`src/rtl/strip_conv_scheduler.sv`:
```
// Purpose: sequences one frame: reset strip units, launch them, wait for done, then drain each strip BRAM in order.
// Latency: out_valid follows each strip_addr by READ_LATENCY cycles; frame_done lands in the cycle of the last word.
// Backpressure: none; the consumer takes every out_valid word. Define STRIP_PARALLEL_EN to run all four units at once.
module strip_conv_scheduler #(
    parameter int STRIP_WORDS  = 6216,
    parameter int READ_LATENCY = 2
) (
    input  logic        clk,
    input  logic        reset,
    input  logic        frame_start,
    input  logic        kernel_read_complete,
    input  logic [3:0]  unit_done,
    input  logic [91:0] strip_dout,
    output logic        unit_reset,
    output logic [3:0]  unit_start,
    output logic [12:0] strip_addr,
    output logic        out_valid,
    output logic [22:0] out_data,
    output logic [1:0]  out_strip,
    output logic        busy,
    output logic        frame_done
);

    typedef enum logic [2:0] {
        S_IDLE, S_CLR, S_LAUNCH, S_WAIT_DONE, S_DRAIN, S_FLUSH, S_FINISH
    } state_t;

    localparam logic [12:0] LAST_ADDR    = 13'(STRIP_WORDS - 1);
    // FLUSH + FINISH cover the in-flight reads so frame_done coincides with the last word.
    localparam int          FLUSH_CYCLES = (READ_LATENCY > 2) ? READ_LATENCY - 1 : 1;
    localparam logic [7:0]  FLUSH_LAST   = 8'(FLUSH_CYCLES - 1);

    state_t      state_q, state_d;
    logic [12:0] addr_q, addr_d;
    logic [1:0]  strip_q, strip_d;
    logic [7:0]  flush_q, flush_d;
    logic        vld_pipe_q   [READ_LATENCY];
    logic        vld_pipe_d   [READ_LATENCY];
    logic [1:0]  strip_pipe_q [READ_LATENCY];
    logic [1:0]  strip_pipe_d [READ_LATENCY];
    logic [1:0]  sel_strip;
    logic [22:0] sel_slice;
`ifndef STRIP_PARALLEL_EN
    logic [1:0]  k_q, k_d;
`endif

    // State register; reset wins over any request in the same cycle.
    always_ff @(posedge clk) begin
        if (reset) state_q <= S_IDLE;
        else       state_q <= state_d;
    end

    // Datapath registers; reset also empties the read pipeline.
    always_ff @(posedge clk) begin
        if (reset) begin
            addr_q  <= '0;
            strip_q <= '0;
            flush_q <= '0;
            for (int i = 0; i < READ_LATENCY; i++) begin
                vld_pipe_q[i]   <= 1'b0;
                strip_pipe_q[i] <= 2'd0;
            end
`ifndef STRIP_PARALLEL_EN
            k_q <= '0;
`endif
        end else begin
            addr_q  <= addr_d;
            strip_q <= strip_d;
            flush_q <= flush_d;
            for (int i = 0; i < READ_LATENCY; i++) begin
                vld_pipe_q[i]   <= vld_pipe_d[i];
                strip_pipe_q[i] <= strip_pipe_d[i];
            end
`ifndef STRIP_PARALLEL_EN
            k_q <= k_d;
`endif
        end
    end

    // Next-state logic.
    always_comb begin
        state_d = state_q;
        case (state_q)
            S_IDLE:      if (frame_start && kernel_read_complete) state_d = S_CLR;
            S_CLR:       state_d = S_LAUNCH;
            S_LAUNCH:    state_d = S_WAIT_DONE;
            S_WAIT_DONE: begin
`ifdef STRIP_PARALLEL_EN
                if (unit_done == 4'b1111) state_d = S_DRAIN;
`else
                if (unit_done[k_q]) state_d = (k_q == 2'd3) ? S_DRAIN : S_LAUNCH;
`endif
            end
            S_DRAIN:     if (addr_q == LAST_ADDR && strip_q == 2'd3) state_d = S_FLUSH;
            S_FLUSH:     if (flush_q == FLUSH_LAST) state_d = S_FINISH;
            S_FINISH:    state_d = S_IDLE;
            default:     state_d = S_IDLE;
        endcase
    end

    // Address/strip counters, flush timer, unit index and read-pipeline shift.
    always_comb begin
        addr_d  = 13'd0;
        strip_d = 2'd0;
        flush_d = 8'd0;
        if (state_q == S_DRAIN) begin
            if (addr_q == LAST_ADDR) begin
                addr_d  = 13'd0;
                strip_d = strip_q + 2'd1;
            end else begin
                addr_d  = addr_q + 13'd1;
                strip_d = strip_q;
            end
        end
        if (state_q == S_FLUSH) flush_d = flush_q + 8'd1;
`ifndef STRIP_PARALLEL_EN
        k_d = k_q;
        if (state_q == S_CLR)
            k_d = 2'd0;
        else if (state_q == S_WAIT_DONE && unit_done[k_q] && k_q != 2'd3)
            k_d = k_q + 2'd1;
`endif
        vld_pipe_d[0]   = (state_q == S_DRAIN);
        strip_pipe_d[0] = strip_q;
        for (int i = 1; i < READ_LATENCY; i++) begin
            vld_pipe_d[i]   = vld_pipe_q[i-1];
            strip_pipe_d[i] = strip_pipe_q[i-1];
        end
    end

    // Outputs decoded from state and the tail of the read pipeline.
    always_comb begin
        unit_reset = (state_q == S_CLR);
        unit_start = 4'b0000;
        if (state_q == S_LAUNCH) begin
`ifdef STRIP_PARALLEL_EN
            unit_start = 4'b1111;
`else
            unit_start = 4'b0001 << k_q;
`endif
        end
        strip_addr = (state_q == S_DRAIN) ? addr_q : 13'd0;
        busy       = (state_q != S_IDLE);
        frame_done = (state_q == S_FINISH);
        out_valid  = vld_pipe_q[READ_LATENCY-1];
        sel_strip  = strip_pipe_q[READ_LATENCY-1];
        case (sel_strip)
            2'd0:    sel_slice = strip_dout[22:0];
            2'd1:    sel_slice = strip_dout[45:23];
            2'd2:    sel_slice = strip_dout[68:46];
            default: sel_slice = strip_dout[91:69];
        endcase
        out_strip = out_valid ? sel_strip : 2'd0;
        out_data  = out_valid ? sel_slice : 23'd0;
    end

endmodule

```
`config.mk`:
```
export PLATFORM = asap7
export DESIGN_NAME = strip_conv_scheduler
export DESIGN_NICKNAME = d
export VERILOG_FILES = /design/src/rtl/strip_conv_scheduler.sv
export SDC_FILE = /design/constraint.sdc
export NUM_CORES = 1
export LEC_CHECK = 0
export BUFFER_PORTS_ARGS = -buffer_cell BUFx4_ASAP7_75t_R
export CAP_MARGIN = 20
export CELL_PAD_IN_SITES_DETAIL_PLACEMENT = 1
export CELL_PAD_IN_SITES_GLOBAL_PLACEMENT = 1
export CORE_ASPECT_RATIO = 0.75
export CORE_MARGIN = 1
export CORE_UTILIZATION = 30
export CORNER = TC
export CTS_CLUSTER_DIAMETER = 10
export DETAILED_ROUTE_END_ITERATION = 8
export GPL_TIMING_DRIVEN = 0
export PLACE_DENSITY = 0.86
export SYNTH_ARGS = -nofsm -noshare
export SYNTH_HDL_FRONTEND = slang
export SYNTH_SLANG_ARGS = --single-unit
```
`constraint.sdc`:
```
# times in ps, capacitances in fF
create_clock -name clk -period 260 [get_ports clk]
set_input_delay 0 -clock clk [delete_from_list [all_inputs] [get_ports clk]]
set_output_delay 0 -clock clk [all_outputs]
set_load 5 [all_outputs]
```
# After elaboration in Yosys (flattened, before gate mapping)
# Memories as Yosys holds them, arrays and structs flattened.
# Cells that the tools add are included.
# totals
regBits	28
mem_bits_rw	6
in_bits	100
out_inout_bits	46
wordCells	68
mem_count	2
# mem_list
memory	depth	word_bits	rd	rd_ports_with_merged_regs	write_ports	line	text
strip_pipe_q	2	2	2	0	2	39	logic [1:0] strip_pipe_q [READ_LATENCY];
vld_pipe_q	2	1	2	0	2	37	logic vld_pipe_q [READ_LATENCY];
# op_classes
n_addsub	4
n_lt_le_gt_ge	1
n_eq_ne	16
shift	1
mux	20
bitwise_logic	6
n_reduce_logical	13
# op_table
op	n
$pmux W23 S3	1
$mux W23	1
$pmux W3 S6	1
$mux W3	5
$add A13 B1 Y13 const B	1
$eq A13 B13 Y1 const B	1
$mux W13	1
$eq A3 B3 Y1 const B	3
$add A8 B1 Y8 const B	1
$logic_not A8 Y1	1
$ne A2 B2 Y1 const B	4
$eq A2 B2 Y1 const B	3
$eq A3 B2 Y1 const B	2
$mux W1	6
$mux W2	3
$reduce_or A2 Y1	3
$add A2 B1 Y2 const B	2
$logic_and A1 B1 Y1	4
$mux W4	1
$or A1 B1 Y1	4
$reduce_and A4 Y1	1
$shl A1 B2 Y4 const A	1
$eq A3 B1 Y1 const B	1
$logic_not A3 Y1	1
other kinds (8)	9

# Depth between registers and ports, before layout
# Gate-level depths: netlist of run 1.
# depth
ltp_word	4
ltp_mapped	6
mapped_depth_nobuf	5

# Worst setup path before layout of run 1
# OpenSTA, ideal clock, no wires.
# synth_path
path_kind	flip-flop to flip-flop
startpoint	reg addr_q[3]
endpoint	reg addr_q[12]
setup_ps	14.9
arrival_time_ps	277.9
required_time_ps	245.1
setup_slack_ps	-32.8
stages_incl_launch_ff	6
n_path_buf	0
synth_period_minus_slack_ps	292.8
path_cell_list	DFFHQNx1 -> OR5x1 -> OR5x1 -> OR3x1 -> XOR2x2 -> AND2x4
# synth_between
elab_chain_len	2
word_cells_on_any_way	3
cone_classes	add/sub: 1; eq/ne: 1; reduce/logical: 1
# synth_rtl
item	line	text
start, declared	34	logic [12:0] addr_q, addr_d;
start signal, assigned	67	addr_q <= addr_d;
branches (longest 2 deep; another with $add A13 B1 Y13)	-	
# Several ways; the timed one is not identified.
# A chain may end at the register's enable or synchronous reset.

==> results of run 1 <==
==> worst max-delay path by stage <==
stage / cells past startpoint / end / slack [ps]
detailed placement: 5 / addr_q[12] / -47
CTS: 7 / out_data[4] / -13
finish: 7 / out_data[7] / -13
global placement: 5 / addr_q[12] / -45
global route: 7 / out_data[21] / -21
floorplan: 5 / addr_q[12] / -33
==> cells in the mapped netlist, drive strengths merged (2+ instances only) <==
| cell type | number |
|---|---|
| AOI211 | 2 |
| AND2 | 33 |
| NAND2 | 38 |
| AO21 | 25 |
| AND4 | 2 |
| OR3 | 12 |
| OA31 | 2 |
| OR4 | 4 |
| OR2 | 8 |
| INV | 61 |
| OAI21 | 5 |
| OA21 | 3 |
| AND3 | 30 |
| OA211 | 50 |
| NOR2 | 18 |
| XOR2 | 5 |
| BUF | 21 |
| DFFHQN | 34 |
| XNOR2 | 2 |
| OR5 | 3 |
==> layer usage <==
metal	vias to the layer above	GRT usage, %	part of all wire [%]
M7	-	0	0
M6	0	0	0
M5	0	1.76	3.9
M4	59	2.76	10
M3	245	16.4	45
M2	2074	19.7	41
M1	1574	-	-
==> logic make-up after synthesis <==
family / after synthesis / share of synthesized area [%]
buf+inv: 82 / 10.9
compound gates: 89 / 25.8
xor+xnor: 7 / 2.91
simple gates: 149 / 34.6
flops: 34 / 25.7
==> power groups by stage <==
stage	Clock [W]	Combinational (W)	Sequential, W
2_1_floorplan	0	0.000130	0.000185
3_3_place_gp	0	0.000199	0.000186
3_5_place_dp	0	0.000201	0.000186
4_1_cts	0.000151	0.000226	0.000175
5_1_grt	0.000156	0.000241	0.000175
6_report	0.000152	0.000232	0.000175
==> registers in the layout, summed over array words and instances (netlist names) <==
| signal | cells |
|---|---|
| addr_q | 13 |
| flush_q | 8 |
| strip_pipe_q | 4 |
| state_q | 3 |
| k_q | 2 |
| strip_q | 2 |
| vld_pipe_q | 2 |
==> metrics by stage <==
stage	total power (W)	setup slack (ps)	utilization, %	std cells	TNS, ps
finish	0.000559	-13.3	49.6	615	-281
global route	0.000573	-21.3	49.6	615	-517
CTS	0.000552	-13.1	48.3	605	-285
detailed placement	0.000388	-46.8	43.7	577	-212
global placement	0.000385	-45.4	43.7	577	-197
floorplan	0.000314	-32.8	-	361	-63.7
==> worst min-delay path, cell delays in order <==
cell and delay, ps:
BUFx2 13, BUFx2 16, BUFx2 19, OR2x2 22, AOI211x1 9
==> what timing repair did <==
action | 4_1_cts | 5_1_grt
hold buffers | 3 | 0
hold endpoints to repair | 7 | 0
setup buffers | 15 | 8
pin swaps | 20 | 28
gates resized for setup | 96 | 14
cloned | 2 | 2
endpoints found under the setup margin | 53 | 47
==> area by class of cell <==
class / instances / area (sq um) / share of cell area (%)
Timing Repair Buffer: 173 / 18.6 / 29.7
Clock buffer: 8 / 1.27 / 2.02
Tap cell: 72 / 2.10 / 3.35
Buffer: 21 / 2.60 / 4.14
Inverter: 61 / 2.74 / 4.37
Multi-Input combinational cell: 246 / 25.4 / 40.6
Sequential cell: 34 / 9.94 / 15.9
==> run_results.csv, run 1 <==
group,metric,value,unit
yosys,yosys_most_used_dff,"DFFHQNx1",
yosys,synth-seq-cells,34,
global_route,grt_overflow,0,
final_layout,areaGrowthSynthToFinish,62.8,%
outcome,violations,"negative setup slack",
global_route,grt_util_all_layers,8.36,%
yosys,synthTopCellsByArea,"DFFHQNx1 26%, OA211x2 15%, NAND2x1 8.6%",
global_route,grt_pass1_vias,3939,
detailed_routing,drtPass1Iterations,4,
pwr,p_leak,73.8,nW
clock_tree,cts.sinks,34,
clock_tree,h-tree-depth,2,
die,die_y,11.8,microns
yosys,synth_nets,461,
worst_hold_path,whs_endpoint,"k_q[0]",
pwr,switchingPower,0.000166,W
yosys,synth_area_per_cell,0.107,sq um
critical_path,cpMostUsedCell,"OA211x2",
final_layout,drive_above_1_share,60.4,%
sta,max_freq,3660,MHz
die,rows,36,
sta,finalCritPeriodShare,105,%
yosys,synth.top_cell.area_share,25.7,%
final_layout,final_common_cell,"BUFx4",
final_layout,fin_area,62.7,sq um
critical_path,end_kind,"output port",
pwr,pwr-share-seq,31.3,%
die,dieArea,178,sq um
yosys,yosysSeqAreaShare,25.7,%
detailed_routing,dr_wl_m3,568,microns
detailed_routing,dr_wl_m4,128,microns
pwr,clock_power_share,27.1,%
worst_hold_path,worstHoldPathType,"in2reg",
critical_path,rr_endpoint,"state_q[1]",
place,dpl.hpwl,964,microns
yosys,async_reset_ff_share,0,%
sta,holdWs,8.55,ps
outcome,status,"finished with violations",
clock_tree,cts_inserted_buffers,5,
clock_tree,cts_tree,"built",
worst_hold_path,hold_depth,5,
detailed_routing,detail_route.wl_per_cell,2.07,microns
critical_path,slowest_delay,59,ps
die,core,126,sq um
detailed_routing,route.detailed.drc,0,
critical_path,r2r_cells,5,
global_route,grt_max_degree,12,
run,maxCapViolations,0,
detailed_routing,vias_per_cell,6.43,
sta,hold_viol_final,0,
final_layout,num-nets-final,642,
clock_tree,clk_pin_slew_worst_paths,24,ps
die,die_w,15.1,microns
global_route,grt_pass1_wl,1930,microns
place,gp_congestion,0.564,
sta,setup_viol,29,
critical_path,cp.buffers_inverters,4,
die,start_util,30.5,%
critical_path,crit_path_top_delay_cell,"DFFHQNx1",
pwr,p_comb_share,41.6,%
sta,fin_crit,273,ps
critical_path,start_kind,"flop",
detailed_routing,vias,3952,
clock_tree,clock_path_buffers,2,
yosys,yosysWarnings,1,
clock_tree,root_buffer,"BUFx4",
critical_path,ff2ff_setup_slack,-10,ps
die,ios,146,
critical_path,cp.arrival,273,ps
detailed_routing,wl_m2,527,microns
worst_hold_path,hp-start,"reset",
detailed_routing,routed_wl,1270,microns
sta,worst_pin_slew,57.7,ps
sta,rsz0062_at_grt,"true",
sta,slew_viol_final,0,
critical_path,path_class,"reg2out",
detailed_routing,ant_nets,0,
final_layout,final_cell_mix,"126 x BUFx4, 56 x INVx1, 50 x OA211x2, 32 x AND2x2, 32 x DFFHQNx1",
pwr,power_density,8920,nW/um^2
yosys,syn_inst,361,
critical_path,worstPathRequired,260,ps
final_layout,diodes,0,
sta,setup_ws,-13.3,ps
pwr,p_int,0.000393,W
pwr,p_sw_share,29.8,%
yosys,synth_largest_area_cell,"DFFHQNx1",
pwr,peakVddDrop,0.00339,V
final_layout,n_fill_cell,910,
critical_path,path_cells,"BUFx3, BUFx12f, NAND2x1, OA211x2, INVx2, OA211x2, BUFx6f",
yosys,ys_types,24,
critical_path,reg2reg_from,"addr_q[10]",
critical_path,crit_path_start,"strip_pipe_q[0][2]",
detailed_routing,dr.first_iter.drc_count,57,
critical_path,worstPathMaxFanout,5,
place,dpl_cell_area,55.3,sq um
sta,clock_skew,3.49,ps
critical_path,crit_family,"buffers and inverters",
clock_tree,clkLatencyLatePin,56,ps
yosys,syn_area,38.5,sq um
place,io_buffer_count,144,
sta,maxSlewHeadroom,82.0,%
No activity file was read; power rests on OpenSTA's default activity.
==> inputs of run 2 (changes only) <==
--- a/config.mk
+++ b/config.mk
@@ -16,7 +16,7 @@
 export CTS_CLUSTER_DIAMETER = 10
 export DETAILED_ROUTE_END_ITERATION = 8
 export GPL_TIMING_DRIVEN = 0
-export PLACE_DENSITY = 0.86
+export PLACE_DENSITY = 0.83
 export SYNTH_ARGS = -nofsm -noshare
 export SYNTH_HDL_FRONTEND = slang
 export SYNTH_SLANG_ARGS = --single-unit
==> constraint.sdc (replaced) <==
# times in ps, capacitances in fF
create_clock -name clk -period 300 [get_ports clk]
set_input_delay 0 -clock clk [delete_from_list [all_inputs] [get_ports clk]]
set_output_delay 0 -clock clk [all_outputs]
set_load 5 [all_outputs]
==> run_results.csv, run 2 (synthesized netlist as in run 1, its figures left out) <==
group,metric,value,unit
sta,clock_skew,2.96,ps
detailed_routing,routed_wl,1190,microns
critical_path,path_cells,"BUFx2, BUFx3, NAND2x1, OA211x2, INVx1, OA211x2, BUFx4",
final_layout,largest_register,"addr_q",
final_layout,largest_reg_flops,13,
critical_path,cp.arrival,291,ps
pwr,p_int,0.000344,W
global_route,grt_pass1_wl,1860,microns
clock_tree,cts_inserted_buffers,5,
place,io_buffer_count,144,
final_layout,final_cell_mix,"149 x BUFx4, 61 x INVx1, 50 x OA211x2, 38 x NAND2x1, 32 x AND2x2",
detailed_routing,detail_route.wl_per_cell,2.01,microns
global_route,grt_overflow,0,
clock_tree,h-tree-depth,2,
pwr,pwr-share-seq,32.4,%
outcome,status,"finished, final reports clean",
clock_tree,cts_tree,"built",
detailed_routing,vias_per_cell,6.37,
sta,maxSlewHeadroom,81.0,%
final_layout,drive_above_1_share,55.2,%
critical_path,r2r_cells,5,
place,dpl.hpwl,981,microns
clock_tree,clk_pin_slew_worst_paths,23,ps
die,core,126,sq um
critical_path,end_kind,"output port",
critical_path,crit_path_top_delay_cell,"DFFHQNx1",
run,maxCapViolations,0,
pwr,p_leak,60.2,nW
global_route,grt_util_all_layers,8.04,%
pwr,peakVddDrop,0.00397,V
final_layout,n_fill_cell,891,
detailed_routing,vias,3786,
detailed_routing,route.detailed.drc,0,
critical_path,ff2ff_setup_slack,9,ps
critical_path,crit_end,"out_data[11]",
global_route,grt_max_degree,13,
final_layout,reg_top3,"addr_q: 13 flops, flush_q: 8 flops, strip_pipe_q: 4 flops",
pwr,p_sw_share,28.8,%
critical_path,path_class,"reg2out",
place,gp_congestion,0.574,
detailed_routing,ant_nets,0,
critical_path,crit_path_start,"strip_pipe_q[0][2]",
clock_tree,root_buffer,"BUFx4",
final_layout,final_common_cell,"BUFx4",
sta,max_freq,3430,MHz
sta,hold_viol_final,0,
pwr,switchingPower,0.000139,W
worst_hold_path,worstHoldPathType,"in2reg",
clock_tree,clkLatencyLatePin,55,ps
pwr,clock_power_share,30.6,%
die,rows,36,
clock_tree,clock_path_buffers,2,
clock_tree,cts.sinks,34,
final_layout,multi_input_area,24.4,sq um
critical_path,slowest_delay,50,ps
critical_path,cpMostUsedCell,"OA211x2",
sta,setup_viol,0,
place,placed_cells,577,
sta,finalCritPeriodShare,97.1,%
final_layout,num-nets-final,621,
die,die_y,11.8,microns
sta,worst_pin_slew,60.7,ps
sta,rsz0062_at_grt,"true",
pwr,p_comb_share,37.0,%
detailed_routing,dr.first_iter.drc_count,63,
sta,setup_ws,8.59,ps
critical_path,reg2reg_from,"addr_q[0]",
critical_path,worstPathMaxFanout,10,
die,start_util,30.5,%
final_layout,diodes,0,
pwr,power_density,8380,nW/um^2
final_layout,seq_area,9.96,sq um
critical_path,worstPathRequired,300,ps
place,pre_cts_ws,-5.41,ps
final_layout,post_layout_nonfiller_instances,594,
final_layout,areaGrowthSynthToFinish,49.6,%
sta,slew_viol_final,0,
critical_path,rr_endpoint,"addr_q[12]",
die,ios,146,
die,dieArea,178,sq um
die,die_w,15.1,microns
detailed_routing,drtPass1Iterations,3,
critical_path,start_kind,"flop",
global_route,grt_pass1_vias,3821,
sta,fin_crit,291,ps
==> run 2: cell types whose count changed in the layout (fill, tap and decap cells not counted), moves of 3 or more <==
cell	delta
BUFx12f	-5
BUFx2	+8
BUFx3	-15
BUFx4	+23
BUFx4f	-3
BUFx6f	-29
INVx1	+5
INVx2	-5
NAND2x1	+14
NAND2x2	-14
==> run 2: worst min-delay path by stage <==
stage	start	endpoint	depth (start not counted)
after floorplan	reset	state_q[2]	2
after global placement	reset	strip_pipe_q[0][3]	2
after detailed placement	reset	strip_pipe_q[0][3]	2
after CTS	reset	k_q[0]	5
after global routing	reset	k_q[0]	5
final	reset	k_q[0]	5
==> run 2: area by class of cell <==
class                   count  share of cell area, %
clock inverters             1                  0.126
inverters                  61                   4.63
clock buffers               7                   2.40
repair buffers            153                   26.8
flip-flops and latches     34                   17.3
plain buffers              21                   2.78
well taps                  72                   3.64
multi-input cells         245                   42.3
==> run 2: metal layers <==
layer	up-vias	wire length [microns]	track usage [%]
M2	1963	500	19.6
M6	0	0	0
M5	0	44	1.79
M3	240	504	15.1
M4	53	143	2.65
M7	-	0	0
M1	1530	-	-
==> run 2: timing repair <==
item	4_1_cts	5_1_grt
endpoints found under the setup margin	21	33
resized for setup	3	5
pin swaps	1	1
hold buffers	3	0
setup buffers	2	4
endpoints found under the hold margin	7	0
==> run 2: power by group through the flow <==
stage / clock, W / combinational [W] / sequential, W
finish: 0.000148 / 0.000179 / 0.000156
CTS: 0.000149 / 0.000176 / 0.000156
detailed placement: 0 / 0.000175 / 0.000161
global placement: 0 / 0.000172 / 0.000161
floorplan: 0 / 0.000112 / 0.000160
global route: 0.000154 / 0.000186 / 0.000157
==> run 2: through the flow <==
step / setup TNS (ps) / power, W / instance area [sq um] / utilization, % / hold slack [ps]
after global placement: -4.27 / 0.000334 / 55.3 / 43.7 / 29.9
after detailed placement: -5.41 / 0.000336 / 55.3 / 43.7 / 30.2
final: 0 / 0.000483 / 57.6 / 45.6 / 7.70
after floorplan: 0 / 0.000272 / 38.5 / - / 24.1
after global routing: -38.9 / 0.000497 / 57.6 / 45.6 / 9.24
after CTS: 0 / 0.000481 / 57.2 / 45.2 / 8.38
==> run 2: worst max-delay path, delay by kind of cell (launching register included) <==
family                 cells  cell delay [ps]
AO/OA/AOI/OAI              2               62
buffers and inverters      4              104
flip-flops                 1               50
AND/OR/NAND/NOR            1               18
==> inputs of run 3 (changes only) <==
--- a/config.mk
+++ b/config.mk
@@ -7,8 +7,6 @@
 export LEC_CHECK = 0
 export BUFFER_PORTS_ARGS = -buffer_cell BUFx4_ASAP7_75t_R
 export CAP_MARGIN = 20
-export CELL_PAD_IN_SITES_DETAIL_PLACEMENT = 1
-export CELL_PAD_IN_SITES_GLOBAL_PLACEMENT = 1
 export CORE_ASPECT_RATIO = 0.75
 export CORE_MARGIN = 1
 export CORE_UTILIZATION = 30
@@ -16,7 +14,8 @@
 export CTS_CLUSTER_DIAMETER = 10
 export DETAILED_ROUTE_END_ITERATION = 8
 export GPL_TIMING_DRIVEN = 0
-export PLACE_DENSITY = 0.83
+export PLACE_DENSITY = 0.66
+export REMOVE_ABC_BUFFERS = 1
 export SYNTH_ARGS = -nofsm -noshare
 export SYNTH_HDL_FRONTEND = slang
 export SYNTH_SLANG_ARGS = --single-unit
==> run_results.csv, run 3 (synthesized netlist as in run 1, its figures left out) <==
group,metric,value,unit
outcome,status,"finished, final reports clean",
die,die_w,15.1,microns
clock_tree,cts_inserted_buffers,5,
global_route,grt_util_all_layers,7.16,%
global_route,m4_usage,2.72,%
sta,clock_skew,3.51,ps
sta,max_freq,3410,MHz
global_route,grt_util_m2,18.0,%
clock_tree,clock_path_buffers,2,
final_layout,diodes,0,
critical_path,end_kind,"output port",
final_layout,areaGrowthSynthToFinish,47.5,%
clock_tree,clk_pin_slew_worst_paths,24,ps
critical_path,cp.arrival,293,ps
detailed_routing,drtPass1Iterations,3,
sta,hold_viol_final,0,
place,dpl.hpwl,810,microns
run,maxCapViolations,0,
sta,setup_viol,0,
detailed_routing,routed_wl,1100,microns
die,dieArea,178,sq um
final_layout,final_common_cell,"BUFx4",
sta,setup_ws,6.52,ps
global_route,grt_overflow,0,
sta,fin_tns_setup,0,ps
clock_tree,cts_tree,"built",
place,pre_cts_ws,-17.0,ps
sta,fin_crit,293,ps
global_route,grt_pass1_wl,1670,microns
die,start_util,30.5,%
sta,slew_viol_final,0,
global_route,grt_busiest_layer,"M2",
sta,worst_pin_slew,87.1,ps
sta,finalCritPeriodShare,97.8,%
die,core,126,sq um
clock_tree,root_buffer,"BUFx4",
die,die_y,11.8,microns
worst_hold_path,worstHoldPathType,"in2reg",
clock_tree,cts.sinks,34,
final_layout,num-nets-final,607,
critical_path,worstPathRequired,300,ps
sta,maxSlewHeadroom,72.8,%
critical_path,path_class,"reg2out",
global_route,grt_pass1_vias,3403,
detailed_routing,dr.first_iter.drc_count,61,
detailed_routing,ant_nets,0,
detailed_routing,detail_route.wl_per_cell,1.89,microns
critical_path,start_kind,"flop",
detailed_routing,vias_per_cell,6.40,
critical_path,worstPathMaxFanout,14,
final_layout,largest_register,"addr_q",
die,rows,36,
final_layout,reg_top3,"addr_q: 13 flops, flush_q: 8 flops, strip_pipe_q: 4 flops",
final_layout,fin_util,44.9,%
final_layout,drive_above_1_share,54.5,%
pwr,power_density,7330,nW/um^2
global_route,globalRoutem3Util,12.5,%
die,ios,146,
final_layout,final_cell_mix,"150 x BUFx4, 59 x INVx1, 50 x OA211x2, 38 x NAND2x1, 32 x AND2x2",
sta,rsz0062_at_grt,"false",
final_layout,largest_reg_flops,13,
final_layout,n_fill_cell,646,
global_route,grt_max_degree,31,
detailed_routing,vias,3710,
clock_tree,h-tree-depth,2,
pwr,peakVddDrop,0.00237,V
detailed_routing,route.detailed.drc,0,
place,io_buffer_count,145,
place,gp_congestion,0.559,
clock_tree,clkLatencyLatePin,56,ps
pwr,p_leak,60.3,nW
[run 3: cell types whose count changed in the layout (fill, tap and decap cells not counted), sizes merged]
cell / before / now
BUF: 181 / 165
INV: 62 / 64
[run 3: worst max-delay path, stage by stage (launching register included)]
cell	delay [ps]
DFFHQNx2	62
BUFx6f	27
BUFx16f	25
NAND2x1	15
OA211x2	27
INVx1	7
OA211x2	34
BUFx4	32
[run 3: cell type report]
class                           instances  area, sq um  area share (%)
Tap cell                               72         2.10            3.69
Sequential cell                        34         9.97            17.5
Inverter                               61         2.70            4.75
Timing Repair Buffer                  160         16.9            29.7
Clock inverter                          3        0.248           0.436
Multi-Input combinational cell        245         24.4            43.0
Clock buffer                            5        0.510           0.898
[run 3: stage by stage]
stage	area [sq um]	total power, W	cells	hold slack (ps)
after floorplan	37.0	0.000268	340	-4.50
after global placement	53.9	0.000330	557	28.6
after detailed placement	54.5	0.000332	559	23.0
after CTS	56.4	0.000415	577	10.5
after global routing	56.8	0.000430	580	12.2
final	56.8	0.000416	580	11.3
[run 3: worst paths after layout]
kind / start / endpoint / slack [ps] / cells past startpoint
worst max-delay path: strip_pipe_q[0][2] / out_data[2] / 7 / 7
worst min-delay path: reset / k_q[0] / 11 / 5
worst max register to register: addr_q[4] / addr_q[12] / 10 / 5
worst min register to register: strip_pipe_q[0][1] / strip_pipe_q[0][3] / 44 / 1
[run 3: where the power goes]
group          internal (W)  leakage (nW)  switching (W)
registers          0.000146          7.67      0.0000127
logic             0.0000963          51.7      0.0000749
clock network     0.0000350         0.878      0.0000513
[run 3: repair_timing]
item | in CTS | in global routing
setup buffers | 6 | 2
pin swaps | 1 | 0
hold buffers | 3 | 0
endpoints found under the setup margin | 35 | 24
cloned | 1 | 1
hold endpoints to repair | 10 | 0
resized for setup | 6 | 2
[run 3: per-layer routing]
metal  wire [microns]  part of all wire [%]  vias up
M1                  -                     -     1502
M7                  0                     0        -
M6                  0                     0        0
M3                436                    40      275
M2                465                    42     1883
M4                154                    14       50
M5                 41                   3.7        0
